$ cat config.mk
export PLATFORM = asap7
export DESIGN_NAME = mc_controller
export DESIGN_NICKNAME = d
export VERILOG_FILES = /design/src/rtl/mc_controller_pkg.sv /design/src/rtl/mc_aludec.sv /design/src/rtl/mc_controller.sv
export SDC_FILE = /design/constraint.sdc
export NUM_CORES = 1
export LEC_CHECK = 0
export ABC_AREA = 1
export BUFFER_PORTS_ARGS = -buffer_cell BUFx2_ASAP7_75t_R
export CORE_MARGIN = 1.5
export CORE_UTILIZATION = 61
export CORNER = BC
export CTS_BUF_LIST = BUFx4_ASAP7_75t_R BUFx8_ASAP7_75t_R
export DETAILED_ROUTE_END_ITERATION = 16
export MAX_ROUTING_LAYER = M5
export PLACE_DENSITY = 0.9
export SLEW_MARGIN = 25
export SYNTH_ARGS = -nofsm -noshare
export SYNTH_HDL_FRONTEND = slang
export SYNTH_SLANG_ARGS = --single-unit
$ cat constraint.sdc
# times in ps, capacitances in fF
create_clock -name clk -period 580 [get_ports clk]
set_clock_uncertainty 5 [all_clocks]
set_input_delay 58 -clock clk [delete_from_list [all_inputs] [get_ports clk]]
set_output_delay 58 -clock clk [all_outputs]
set_load 0.5 [all_outputs]
$ cat src/rtl/mc_controller_pkg.sv
// Shared encodings for the multicycle controller: state enum, opcode/funct fields, ALU operations.
// BNE support is compiled in with MC_CONTROLLER_BNE_EN.
package mc_controller_pkg;

  typedef enum logic [3:0] {
    ST_FETCH   = 4'd0,
    ST_DECODE  = 4'd1,
    ST_MEMADR  = 4'd2,
    ST_MEMRD   = 4'd3,
    ST_MEMWB   = 4'd4,
    ST_MEMWR   = 4'd5,
    ST_EXECUTE = 4'd6,
    ST_ALUWB   = 4'd7,
    ST_BEQ     = 4'd8,
    ST_ADDIEX  = 4'd9,
    ST_ADDIWB  = 4'd10,
    ST_JUMP    = 4'd11,
    ST_BNE     = 4'd12,
    ST_ERROR   = 4'd15
  } state_e;

  localparam logic [5:0] OP_LW    = 6'b100011;
  localparam logic [5:0] OP_SW    = 6'b101011;
  localparam logic [5:0] OP_RTYPE = 6'b000000;
  localparam logic [5:0] OP_BEQ   = 6'b000100;
  localparam logic [5:0] OP_ADDI  = 6'b001000;
  localparam logic [5:0] OP_J     = 6'b000010;
  localparam logic [5:0] OP_BNE   = 6'b000101;

  localparam logic [5:0] FN_ADD = 6'b100000;
  localparam logic [5:0] FN_SUB = 6'b100010;
  localparam logic [5:0] FN_AND = 6'b100100;
  localparam logic [5:0] FN_OR  = 6'b100101;
  localparam logic [5:0] FN_SLT = 6'b101010;

  localparam logic [2:0] ALU_ADD = 3'b010;
  localparam logic [2:0] ALU_SUB = 3'b110;
  localparam logic [2:0] ALU_AND = 3'b000;
  localparam logic [2:0] ALU_OR  = 3'b001;
  localparam logic [2:0] ALU_SLT = 3'b111;

endpackage

$ cat src/rtl/mc_aludec.sv
// ALU operation select from controller state and R-type funct; flags unsupported funct codes.
// The BNE compare path exists only with MC_CONTROLLER_BNE_EN.
module mc_aludec
  import mc_controller_pkg::*;
(
  input  logic [3:0] state,
  input  logic [5:0] funct,
  output logic [2:0] alucontrol,
  output logic       funct_illegal
);

  logic [2:0] rtype_alu_s;

  // Function-field decode for R-type instructions
  always_comb begin
    funct_illegal = 1'b0;
    rtype_alu_s   = ALU_ADD;
    case (funct)
      FN_ADD:  rtype_alu_s = ALU_ADD;
      FN_SUB:  rtype_alu_s = ALU_SUB;
      FN_AND:  rtype_alu_s = ALU_AND;
      FN_OR:   rtype_alu_s = ALU_OR;
      FN_SLT:  rtype_alu_s = ALU_SLT;
      default: funct_illegal = 1'b1;
    endcase
  end

  // Per-state ALU operation; PC increment and address arithmetic all use add
  always_comb begin
    alucontrol = 3'b000;
    case (state)
      ST_FETCH, ST_DECODE, ST_MEMADR, ST_ADDIEX: alucontrol = ALU_ADD;
      ST_EXECUTE: alucontrol = rtype_alu_s;
      ST_BEQ:     alucontrol = ALU_SUB;
`ifdef MC_CONTROLLER_BNE_EN
      ST_BNE:     alucontrol = ALU_SUB;
`endif
      default:    alucontrol = 3'b000;
    endcase
  end

endmodule

$ cat src/rtl/mc_controller.sv
// Multicycle Moore controller with memory handshake timeout and sticky ERROR state.
// Define MC_CONTROLLER_BNE_EN to implement the BNE branch state.
module mc_controller
  import mc_controller_pkg::*;
#(
  parameter int unsigned TIMEOUT = 15
) (
  input  logic       clk,
  input  logic       reset,
  input  logic [5:0] op,
  input  logic [5:0] funct,
  input  logic       zero,
  input  logic       mem_ready,
  output logic       pcen,
  output logic       iord,
  output logic       irwrite,
  output logic       memwrite,
  output logic       mem_req,
  output logic       regdst,
  output logic       memtoreg,
  output logic       regwrite,
  output logic       alusrca,
  output logic       illegal,
  output logic [1:0] alusrcb,
  output logic [1:0] pcsrc,
  output logic [2:0] alucontrol,
  output logic [3:0] state_o
);

  localparam logic [7:0] TIMEOUT_C = 8'(TIMEOUT);

  logic [3:0] state_r;
  logic [3:0] state_next_s;
  logic [7:0] wait_r;
  logic       funct_illegal_s;
  logic       timed_out_s;

  mc_aludec u_aludec (
    .state         (state_r),
    .funct         (funct),
    .alucontrol    (alucontrol),
    .funct_illegal (funct_illegal_s)
  );

  // Timeout fires only once the counter has already absorbed TIMEOUT unanswered cycles
  assign timed_out_s = !mem_ready && (wait_r >= TIMEOUT_C);
  assign state_o     = state_r;

  // Next-state selection
  always_comb begin
    state_next_s = ST_ERROR;
    case (state_r)
      ST_FETCH: begin
        if (mem_ready)        state_next_s = ST_DECODE;
        else if (timed_out_s) state_next_s = ST_ERROR;
        else                  state_next_s = ST_FETCH;
      end
      ST_DECODE: begin
        case (op)
          OP_LW, OP_SW: state_next_s = ST_MEMADR;
          OP_RTYPE: begin
            if (funct_illegal_s) state_next_s = ST_ERROR;
            else                 state_next_s = ST_EXECUTE;
          end
          OP_BEQ:  state_next_s = ST_BEQ;
          OP_ADDI: state_next_s = ST_ADDIEX;
          OP_J:    state_next_s = ST_JUMP;
`ifdef MC_CONTROLLER_BNE_EN
          OP_BNE:  state_next_s = ST_BNE;
`endif
          default: state_next_s = ST_ERROR;
        endcase
      end
      ST_MEMADR: begin
        if (op == OP_SW) state_next_s = ST_MEMWR;
        else             state_next_s = ST_MEMRD;
      end
      ST_MEMRD: begin
        if (mem_ready)        state_next_s = ST_MEMWB;
        else if (timed_out_s) state_next_s = ST_ERROR;
        else                  state_next_s = ST_MEMRD;
      end
      ST_MEMWR: begin
        if (mem_ready)        state_next_s = ST_FETCH;
        else if (timed_out_s) state_next_s = ST_ERROR;
        else                  state_next_s = ST_MEMWR;
      end
      ST_EXECUTE: state_next_s = ST_ALUWB;
      ST_ADDIEX:  state_next_s = ST_ADDIWB;
      ST_MEMWB, ST_ALUWB, ST_ADDIWB, ST_BEQ, ST_JUMP: state_next_s = ST_FETCH;
`ifdef MC_CONTROLLER_BNE_EN
      ST_BNE:     state_next_s = ST_FETCH;
`endif
      ST_ERROR:   state_next_s = ST_ERROR;
      default:    state_next_s = ST_ERROR;
    endcase
  end

  // State register
  always_ff @(posedge clk or negedge reset) begin
    if (!reset) state_r <= ST_FETCH;
    else        state_r <= state_next_s;
  end

  // Memory wait counter, restarted whenever the state moves
  always_ff @(posedge clk or negedge reset) begin
    if (!reset)                         wait_r <= 8'd0;
    else if (state_next_s != state_r)   wait_r <= 8'd0;
    else if (mem_req && !mem_ready)     wait_r <= wait_r + 8'd1;
    else                                wait_r <= wait_r;
  end

  // Moore control decode; irwrite and pcen also qualify on handshake/zero
  always_comb begin
    pcen     = 1'b0;
    iord     = 1'b0;
    irwrite  = 1'b0;
    memwrite = 1'b0;
    mem_req  = 1'b0;
    regdst   = 1'b0;
    memtoreg = 1'b0;
    regwrite = 1'b0;
    alusrca  = 1'b0;
    illegal  = 1'b0;
    alusrcb  = 2'b00;
    pcsrc    = 2'b00;
    case (state_r)
      ST_FETCH: begin
        mem_req = 1'b1;
        irwrite = mem_ready;
        pcen    = mem_ready;
        alusrcb = 2'b01;
      end
      ST_DECODE: alusrcb = 2'b11;
      ST_MEMADR, ST_ADDIEX: begin
        alusrca = 1'b1;
        alusrcb = 2'b10;
      end
      ST_MEMRD: begin
        mem_req = 1'b1;
        iord    = 1'b1;
      end
      ST_MEMWB: begin
        regwrite = 1'b1;
        memtoreg = 1'b1;
      end
      ST_MEMWR: begin
        mem_req  = 1'b1;
        iord     = 1'b1;
        memwrite = 1'b1;
      end
      ST_EXECUTE: alusrca = 1'b1;
      ST_ALUWB: begin
        regwrite = 1'b1;
        regdst   = 1'b1;
      end
      ST_BEQ: begin
        alusrca = 1'b1;
        pcsrc   = 2'b01;
        pcen    = zero;
      end
      ST_ADDIWB: regwrite = 1'b1;
      ST_JUMP: begin
        pcsrc = 2'b10;
        pcen  = 1'b1;
      end
`ifdef MC_CONTROLLER_BNE_EN
      ST_BNE: begin
        alusrca = 1'b1;
        pcsrc   = 2'b01;
        pcen    = !zero;
      end
`endif
      ST_ERROR: illegal = 1'b1;
      default: illegal = 1'b0;
    endcase
  end

endmodule

==> impl_metrics.py, run 1 <==
metrics = {
    "status": {
        "outcome": "complete, no violations",
    },
    "power_and_ir_drop": {
        "total_power_uw": 277,
        "max-vdd-ir-drop_v": 0.00687,
        "p_sw_uw": 143,
        "p_clk_share_pct": 10.9,
        "switching_share_pct": 51.5,
        "p_int_uw": 134,
        "pwr-share-seq_pct": 16.3,
        "power_density_mw_per_mm2": 11100,
        "leakage_nw": 13.3,
        "comb_power_share_pct": 72.8,
    },
    "place": {
        "place_congestion": 0.543,
        "hpwl_um": 348,
        "portBuffers": 36,
        "dp.cells": 263,
    },
    "floorplanning": {
        "ios": 37,
        "die_y_um": 8.83,
        "die_area_sq_um": 77.9,
        "rows": 21,
        "core_sq_um": 32.8,
        "initial_core_util_pct": 63.2,
        "die_w_um": 8.83,
    },
    "sta": {
        "tightest_slew_ps": 63.3,
        "fmax_mhz": 3250,
        "rsz0062_at_grt": "no",
        "fin_crit_sh_pct": 53.1,
        "slew_viol_final": 0,
        "setup_tns_ps": 0,
        "setup_violations": 0,
        "period_needed_ps": 308,
        "slew-limit-headroom_pct": 80.2,
        "finalHoldViolCount": 0,
    },
    "synth": {
        "synth_comb_area_leader": "simple AND/OR/NAND/NOR gates",
        "syn_area_sq_um": 20.7,
        "synth_top_cell_by_area": "DFFASRHQNx1",
        "synth_cells": 179,
        "synth_cell_types": 30,
        "ys_seq_area_share_pct": 22.0,
        "yosys_warnings": 1,
        "synth-seq-cells": 12,
        "synth_fa_ha_area_share_pct": 0,
        "synth_xor_area_share_pct": 2.32,
        "avgSynthCellArea_sq_um": 0.116,
        "synth_area_leaders": "DFFASRHQNx1 22%, NAND2x1 13%, NOR2x1 13%, NOR3x1 6.2%, AOI21x1 5.1%",
        "synth-compound-area-share_pct": 17.7,
        "synth_flop_cell": "DFFASRHQNx1",
        "synth_simple_gate_area_share_pct": 48.1,
        "synth_top_cell_area_share_pct": 22.0,
        "async_flop_share_pct": 100,
    },
    "detailed_routing": {
        "antenna_left": 0,
        "drc_errors": 0,
        "avgRoutedWirePerCell_um": 1.47,
        "drt_iter0_drc": 15,
        "routed_wl_um": 392,
        "vias": 1552,
        "via_per_inst": 5.81,
        "dr.pass1.iters": 3,
    },
    "worst_setup_path": {
        "cp_cell_sequence": "NAND2x2 -> INVx2 -> NAND2x1 -> INVx2 -> NOR2x1 -> AND2x2 -> INVx1 -> AO221x1 -> BUFx2",
        "rr_worst_depth": 10,
        "crit_path_top_delay_cell": "DFFASRHQNx1",
        "startpoint_type": "flip-flop",
        "worstPathMaxFanout": 5,
        "timing.rr.start": "state_o[1]",
        "crit_top_cell": "INVx2",
        "required_ps": 517,
        "end_kind": "output port",
        "r2r-end": "wait_r[3]",
        "slowest_delay_ps": 65,
        "path_class": "reg -> out",
        "arrival_ps": 245,
        "r2r_setup_slack_ps": 332,
    },
    "global_route": {
        "grt.total_usage_pct": 8.14,
        "grt_overflow": 0,
        "grt_max_degree": 13,
        "grt_pass1_wl_um": 643,
        "grt_pass1_vias": 1436,
    },
    "cts": {
        "cts_tree": "done",
        "clk_path_buf_depth": 2,
        "cts_setup_buffers": 0,
        "clkLatencyLatePin_ps": 36,
        "cts_root_buf": "BUFx4",
        "clkSinkCount": 12,
        "holdBufCountCts": 0,
        "path_clk_slew_ps": 12,
        "cts_max_level": 1,
        "cts_resized": 0,
        "cts_buffers": 3,
    },
    "finish": {
        "nets": 242,
        "multi_input_area_sq_um": 14.1,
        "final_layout_size_suffix_gt1_share_pct": 29.8,
        "antenna_cells": 0,
        "seq_area_sq_um": 4.55,
        "area_growth_pct": 20.6,
        "fill_cells": 199,
        "fin_cells": 267,
    },
    "job": {
        "cap_viol_max_count": 0,
    },
    "hold_path": {
        "worstHoldPathType": "in -> async",
    },
}
[worst max-delay path: cells and delay by family (launching register included)]
| kind | cells | cell delay [ps] |
|---|---|---|
| AO/OA/AOI/OAI | 1 | 21 |
| buffers and inverters | 4 | 43 |
| flip-flops | 1 | 65 |
| AND/OR/NAND/NOR | 4 | 79 |
[how the worst max path moves through the flow]
stage	startpoint	to	slack, ps	depth (start not counted)
finish	state_o[3]	alucontrol[1]	272	9
detailed placement	state_o[3]	alucontrol[1]	311	9
global route	state_o[3]	alucontrol[1]	263	9
global placement	state_o[3]	alucontrol[1]	313	9
floorplan	state_o[2]	alucontrol[1]	344	8
CTS	state_o[3]	alucontrol[1]	271	9
[per-layer routing]
layer	GRT usage, %	up-vias	wire (um)
M6	-	0	0
M2	14.5	788	155
M4	2.22	21	39
M1	-	648	-
M3	12.4	95	181
M7	-	-	0
M5	1.14	0	15
[synthesized netlist by cell type (all sizes together) (3+ instances only)]
cell type	n
NOR2	31
AO21	5
AO221	3
OAI21	9
AND2	10
AND3	5
DFFASRHQN	12
AOI21	9
INV	29
NAND3	6
BUF	5
NAND2	34
NOR3	8
[power groups by stage]
stage / Clock (mW) / Sequential (mW) / Combinational (mW)
after detailed placement: 0 / 0.0458 / 0.203
after CTS: 0.0306 / 0.0453 / 0.204
after floorplan: 0 / 0.0359 / 0.175
after global routing: 0.0319 / 0.0459 / 0.212
final: 0.0303 / 0.0452 / 0.202
after global placement: 0 / 0.0454 / 0.202
[state kept, by name (all words and copies together), names as in the netlist]
| signal | cells |
|---|---|
| wait_r | 8 |
| state_o | 4 |
[placed cells by master (no fill, tap or decap), types with 4 or more instances in the layout]
master	count
AND3x1	5
INVx1	22
INVx2	4
AND2x2	9
NAND3x1	6
BUFx2	36
OAI21x1	9
AOI21x1	9
AO21x1	5
NOR2x1	30
NAND2x1	30
NOR3x1	8
DFFASRHQNx1	12
TIEHIx1	12
NAND2x2	4
[per-stage QoR]
stage	cell area, sq um	hold WS, ps	setup slack, ps	utilization (%)
after global routing	25.0	17.7	263	76.3
final	25.0	17.8	272	76.3
after global placement	24.5	36.3	313	74.8
after CTS	25.0	17.9	271	76.3
after floorplan	21.2	34.4	344	-
after detailed placement	24.5	36.6	311	74.8
[final cells by class]
| cell class | instances | area share (%) |
|---|---|---|
| multi-input cells | 132 | 56.5 |
| well taps | 42 | 4.90 |
| repair buffers | 36 | 10.5 |
| clock buffers | 4 | 1.93 |
| flip-flops and latches | 12 | 18.2 |
| inverters | 29 | 5.83 |
| tie cells | 12 | 2.10 |
[cell families after synthesis]
family,count (synthesis)
and+or+nand+nor,98
buffers and inverters,34
xor gates and xnor gates,3
other,1
DFF,12
AOI/OAI and AO/OA,31
No activity file was read; power rests on OpenSTA's default activity.
==> run 2, diff against run 1 <==
ABC_AREA = 0   (was 1)
CORE_UTILIZATION = 55   (was 61)
PLACE_DENSITY = 0.84   (was 0.9)
clock period = 310 ps   (was 580 ps; I/O delays follow)
==> impl_metrics.py, run 2 <==
metrics = {
    "status": {
        "outcome": "complete, no violations",
    },
    "finish": {
        "fill_cells": 182,
        "design_area_sq_um": 22.7,
        "largest_reg_flops": 8,
        "final_cell_mix": "37 x BUFx2, 14 x AND2x2, 14 x AO21x1",
        "largest-register": "wait_r",
        "fin_cells": 242,
        "area_growth_pct": 22.1,
        "final_layout_size_suffix_gt1_share_pct": 42.0,
        "nets": 218,
        "final_core_util_pct": 69.2,
        "antenna_cells": 0,
        "final_common_cell": "BUFx2",
        "seq_area_sq_um": 4.55,
        "multi_input_area_sq_um": 12.4,
    },
    "floorplanning": {
        "ios": 37,
        "initial_core_util_pct": 56.7,
        "die_area_sq_um": 77.6,
        "die_w_um": 8.81,
        "rows": 21,
        "die_y_um": 8.81,
        "core_sq_um": 32.8,
    },
    "sta": {
        "slew-limit-headroom_pct": 77.1,
        "setup_violations": 0,
        "finalHoldViolCount": 0,
        "setup_tns_ps": 0,
        "rsz0062_at_grt": "no",
        "slew_viol_final": 0,
        "fmax_mhz": 3800,
        "fin_crit_sh_pct": 84.9,
        "fin_ws_ps": 46.9,
        "period_needed_ps": 263,
        "whs_ps": 3.85,
        "tightest_slew_ps": 73.3,
    },
    "worst_setup_path": {
        "cp_cell_sequence": "INVx2 -> OR3x1 -> AO21x1 -> OA211x2 -> NAND3x1 -> AND4x2 -> AND3x2",
        "slowest_delay_ps": 71,
        "cp_top_family": "simple AND/OR/NAND/NOR gates",
        "timing.rr.start": "state_o[3]",
        "path_class": "reg -> reg",
        "worstPathMaxFanout": 11,
        "end_kind": "flip-flop",
        "path_buf_inv": 1,
        "r2r_setup_slack_ps": 47,
        "crit_path_top_delay_cell": "DFFASRHQNx1",
        "arrival_ps": 281,
        "startpoint_type": "flip-flop",
        "rr_worst_depth": 7,
        "r2r-end": "wait_r[6]",
        "required_ps": 328,
    },
    "cts": {
        "path_clk_slew_ps": 12,
        "cts_tree": "done",
        "clk_path_buf_depth": 2,
        "cts_buffers": 3,
        "cts_max_level": 1,
        "clkSinkCount": 12,
        "clkLatencyLatePin_ps": 36,
        "cts_root_buf": "BUFx4",
        "cts_resized": 0,
    },
    "detailed_routing": {
        "vias": 1629,
        "drc_errors": 0,
        "dr.pass1.iters": 2,
        "drt_iter0_drc": 35,
        "routed_wl_um": 421,
        "via_per_inst": 6.73,
        "avgRoutedWirePerCell_um": 1.74,
        "antenna_left": 0,
    },
    "place": {
        "dp.cells": 238,
        "hpwl_um": 348,
        "dp_slack_ps": 50.1,
        "portBuffers": 36,
        "place_congestion": 0.535,
        "placed_cell_area_sq_um": 22.3,
    },
    "synth": {
        "avgSynthCellArea_sq_um": 0.121,
        "yosys_warnings": 1,
        "syn_area_sq_um": 18.6,
        "synth_flop_cell": "DFFASRHQNx1",
        "synth_top_cell_area_share_pct": 24.5,
        "async_flop_share_pct": 100,
        "synth_area_leaders": "DFFASRHQNx1 24%, AND2x2 6.6%, AO21x1 6.6%, NAND2x1 5.2%, OR3x1 4.7%",
        "synth-seq-cells": 12,
        "synth_cell_types": 34,
        "synth_common_cells": "14 x AND2x2, 14 x AO21x1, 12 x DFFASRHQNx1, 11 x NAND2x1, 10 x OR3x1",
        "synth_cells": 153,
        "synth_top_cell_by_area": "DFFASRHQNx1",
        "ys_seq_area_share_pct": 24.5,
    },
    "power_and_ir_drop": {
        "max-vdd-ir-drop_v": 0.00426,
        "leakage_nw": 14.5,
        "total_power_uw": 94.6,
        "power_density_mw_per_mm2": 4170,
    },
    "global_route": {
        "grt_overflow": 0,
        "grt.total_usage_pct": 8.76,
        "grt_max_degree": 19,
        "grt_pass1_wl_um": 701,
        "grt_pass1_vias": 1482,
    },
    "hold_path": {
        "worstHoldPathType": "in -> async",
    },
    "job": {
        "cap_viol_max_count": 0,
    },
}
==> run 2: cell types whose count changed in the layout (fill, tap and decap cells not counted), sizes merged, moves of 4 or more <==
cell / change
NAND2: -23
NOR2: -23
INV: -18
OR3: +10
AND4: +9
AO21: +9
AND3: +8
NOR3: -8
AOI21: -6
AND2: +4
BUF: +4
NAND3: -4
==> run 2: power breakdown <==
group          internal, mW  leakage, nW  switching (mW)
Combinational       0.00638         13.0         0.00906
Clock                0.0232        0.228          0.0184
Sequential           0.0376         1.32               0
Total                0.0671         14.5          0.0275
==> run 2: logic make-up (layout without fill, tap and decap cells) <==
group,after synthesis,count (layout),synth area share (%)
simple gates,79,79,40.0
compound gates,37,37,22.5
buf+inv,19,55,8.40
flops,12,12,24.5
xor+xnor,5,5,4.32
other cells,1,12,0.235
==> run 2: per-layer routing <==
metal	routed length, um	share of wire [%]	GRT usage, %	up-vias
M1	-	-	-	633
M2	157	37	15.8	851
M3	205	49	13.2	122
M4	38	9.0	1.53	23
M5	19	4.5	2.12	0
M6	0	0	-	0
M7	0	0	-	-
==> run 2: final cells by class <==
type                            count  area share (%)
Clock buffer                        3            1.35
Sequential cell                    12            20.1
Inverter                           11            2.70
Tap cell                           42            5.40
Timing Repair Buffer               41            13.4
Multi-Input combinational cell    121            54.8
Tie cell                           12            2.31
==> run 2: worst max path at each step <==
stage | from | end | cells past startpoint
after CTS | state_o[3] | wait_r[6] | 7
after detailed placement | state_o[3] | wait_r[1] | 7
after floorplan | state_o[1] | wait_r[3] | 7
after global placement | state_o[3] | wait_r[6] | 7
final | state_o[3] | wait_r[6] | 7
after global routing | state_o[3] | wait_r[6] | 7
==> run 2: what timing repair did <==
action / 4_1_cts / 5_1_grt
hold buffers: 1 / 0
hold endpoints to repair: 12 / 0
setup buffers: 0 / 0
==> run 3, diff against run 2 <==
ABC_AREA = 1   (was 0)
CORE_UTILIZATION = 56   (was 55)
clock period = 250 ps   (was 310 ps; I/O delays follow)
==> impl_metrics.py, run 3 (synthesis results as in run 1) <==
metrics = {
    "floorplanning": {
        "die_area_sq_um": 82.5,
        "die_w_um": 9.08,
        "initial_core_util_pct": 57.7,
        "rows": 22,
        "die_y_um": 9.08,
        "ios": 37,
        "core_sq_um": 35.9,
    },
    "worst_setup_path": {
        "end_kind": "output port",
        "arrival_ps": 217,
        "path_buf_inv": 5,
        "cp_top_family": "buffers and inverters",
        "startpoint_type": "flip-flop",
        "crit_top_cell": "NAND2x2",
        "path_class": "reg -> out",
        "cp_cell_sequence": "BUFx3 -> NAND2x2 -> INVx3 -> NAND2x2 -> INVx2 -> NOR2x2 -> AND2x2 -> INVx1 -> AO221x1 -> BUFx2",
        "crit_path_top_delay_cell": "DFFASRHQNx1",
        "slowest_delay_ps": 47,
        "worstPathMaxFanout": 3,
        "r2r_setup_slack_ps": 11,
        "required_ps": 220,
    },
    "cts": {
        "path_clk_slew_ps": 12,
        "clkLatencyLatePin_ps": 36,
        "clk_path_buf_depth": 2,
        "cts_root_buf": "BUFx4",
        "cts_buffers": 3,
        "clkSinkCount": 12,
        "cts_tree": "done",
        "cts_max_level": 1,
    },
    "detailed_routing": {
        "dr.pass1.iters": 2,
        "drt_iter0_drc": 27,
        "vias": 1736,
        "drc_errors": 0,
        "antenna_left": 0,
        "via_per_inst": 5.95,
        "avgRoutedWirePerCell_um": 1.62,
        "routed_wl_um": 472,
    },
    "sta": {
        "fin_ws_ps": 3.31,
        "period_needed_ps": 247,
        "finalHoldViolCount": 0,
        "setup_violations": 0,
        "fin_crit_sh_pct": 98.7,
        "slew-limit-headroom_pct": 86.6,
        "tightest_slew_ps": 42.9,
        "fmax_mhz": 4050,
        "setup_tns_ps": 0,
        "slew_viol_final": 0,
    },
    "finish": {
        "nets": 265,
        "final_layout_size_suffix_gt1_share_pct": 38.3,
        "largest_reg_flops": 8,
        "final_common_cell": "BUFx2",
        "antenna_cells": 0,
        "fill_cells": 189,
        "design_area_sq_um": 27.5,
        "largest-register": "wait_r",
        "final_cell_mix": "38 x BUFx2, 29 x NAND2x1, 26 x NOR2x1",
        "seq_area_sq_um": 4.55,
        "area_growth_pct": 32.5,
        "multi_input_area_sq_um": 14.5,
    },
    "place": {
        "hpwl_um": 363,
        "place_congestion": 0.530,
        "dp_slack_ps": 13.0,
        "portBuffers": 36,
        "placed_cell_area_sq_um": 24.9,
    },
    "global_route": {
        "grt_pass1_wl_um": 735,
        "grt_pass1_vias": 1621,
        "grt_max_degree": 13,
        "grt.total_usage_pct": 9.07,
        "grt_overflow": 0,
    },
    "power_and_ir_drop": {
        "power_density_mw_per_mm2": 27500,
        "leakage_nw": 15.8,
        "max-vdd-ir-drop_v": 0.00716,
    },
    "hold_path": {
        "worstHoldPathType": "in -> async",
    },
    "job": {
        "cap_viol_max_count": 0,
    },
    "status": {
        "outcome": "complete, no violations",
    },
}
run 3: worst paths after layout:
| check | startpoint | end | cells past startpoint |
|---|---|---|---|
| hold / removal | reset | wait_r[4] | 3 |
| setup / recovery | state_o[3] | alucontrol[1] | 10 |
| setup reg to reg | state_o[3] | wait_r[2] | 11 |
| max in group asynchronous | reset | wait_r[0] | 3 |
| hold reg to reg | wait_r[4] | wait_r[4] | 1 |
| min in group clk | mem_ready | state_o[2] | 5 |
run 3: repair_timing:
| action | 4_1_cts | 5_1_grt |
|---|---|---|
| setup buffers | 6 | 11 |
| endpoints found under the hold margin | 12 | 0 |
| pin swaps | 1 | 7 |
| resized for setup | 1 | 6 |
| gates cloned | 0 | 0 |
| hold buffers | 2 | 0 |
| setup endpoints to repair | 3 | 2 |
run 3: tightest hold or removal path: cells and delay by family:
kind	cells	cell delay (ps)
buf+inv	3	46
run 3: power by group:
part	total (mW)	internal [mW]	switching (mW)
combinational	0.597	0.263	0.333
clock	0.0701	0.0464	0.0236
sequential	0.0877	0.0711	0.0166
run 3: final cells by class:
class,count,share of cell area (%)
tie cells,12,1.91
clock buffers,4,1.75
well taps,44,4.67
multi-input cells,132,52.7
inverters,29,5.36
repair buffers,59,17.0
flip-flops and latches,12,16.6
run 3: metrics by stage:
stage,std cells,utilization [%],total power [mW],hold slack (ps)
floorplan,190,-,0.490,3.10
global placement,269,69.4,0.592,24.8
detailed placement,269,69.4,0.597,24.7
CTS,281,72.9,0.701,7.24
global route,292,76.4,0.784,8.47
finish,292,76.4,0.754,7.72
run 3: metal layers:
layer	share of wire, %	track usage, %	up-vias	wire length [um]
M3	51	15.1	104	240
M5	4.4	1.28	0	21
M7	0	-	-	0
M2	35	15.1	913	165
M4	9.5	1.95	25	45
M1	-	-	694	-
M6	0	-	0	0
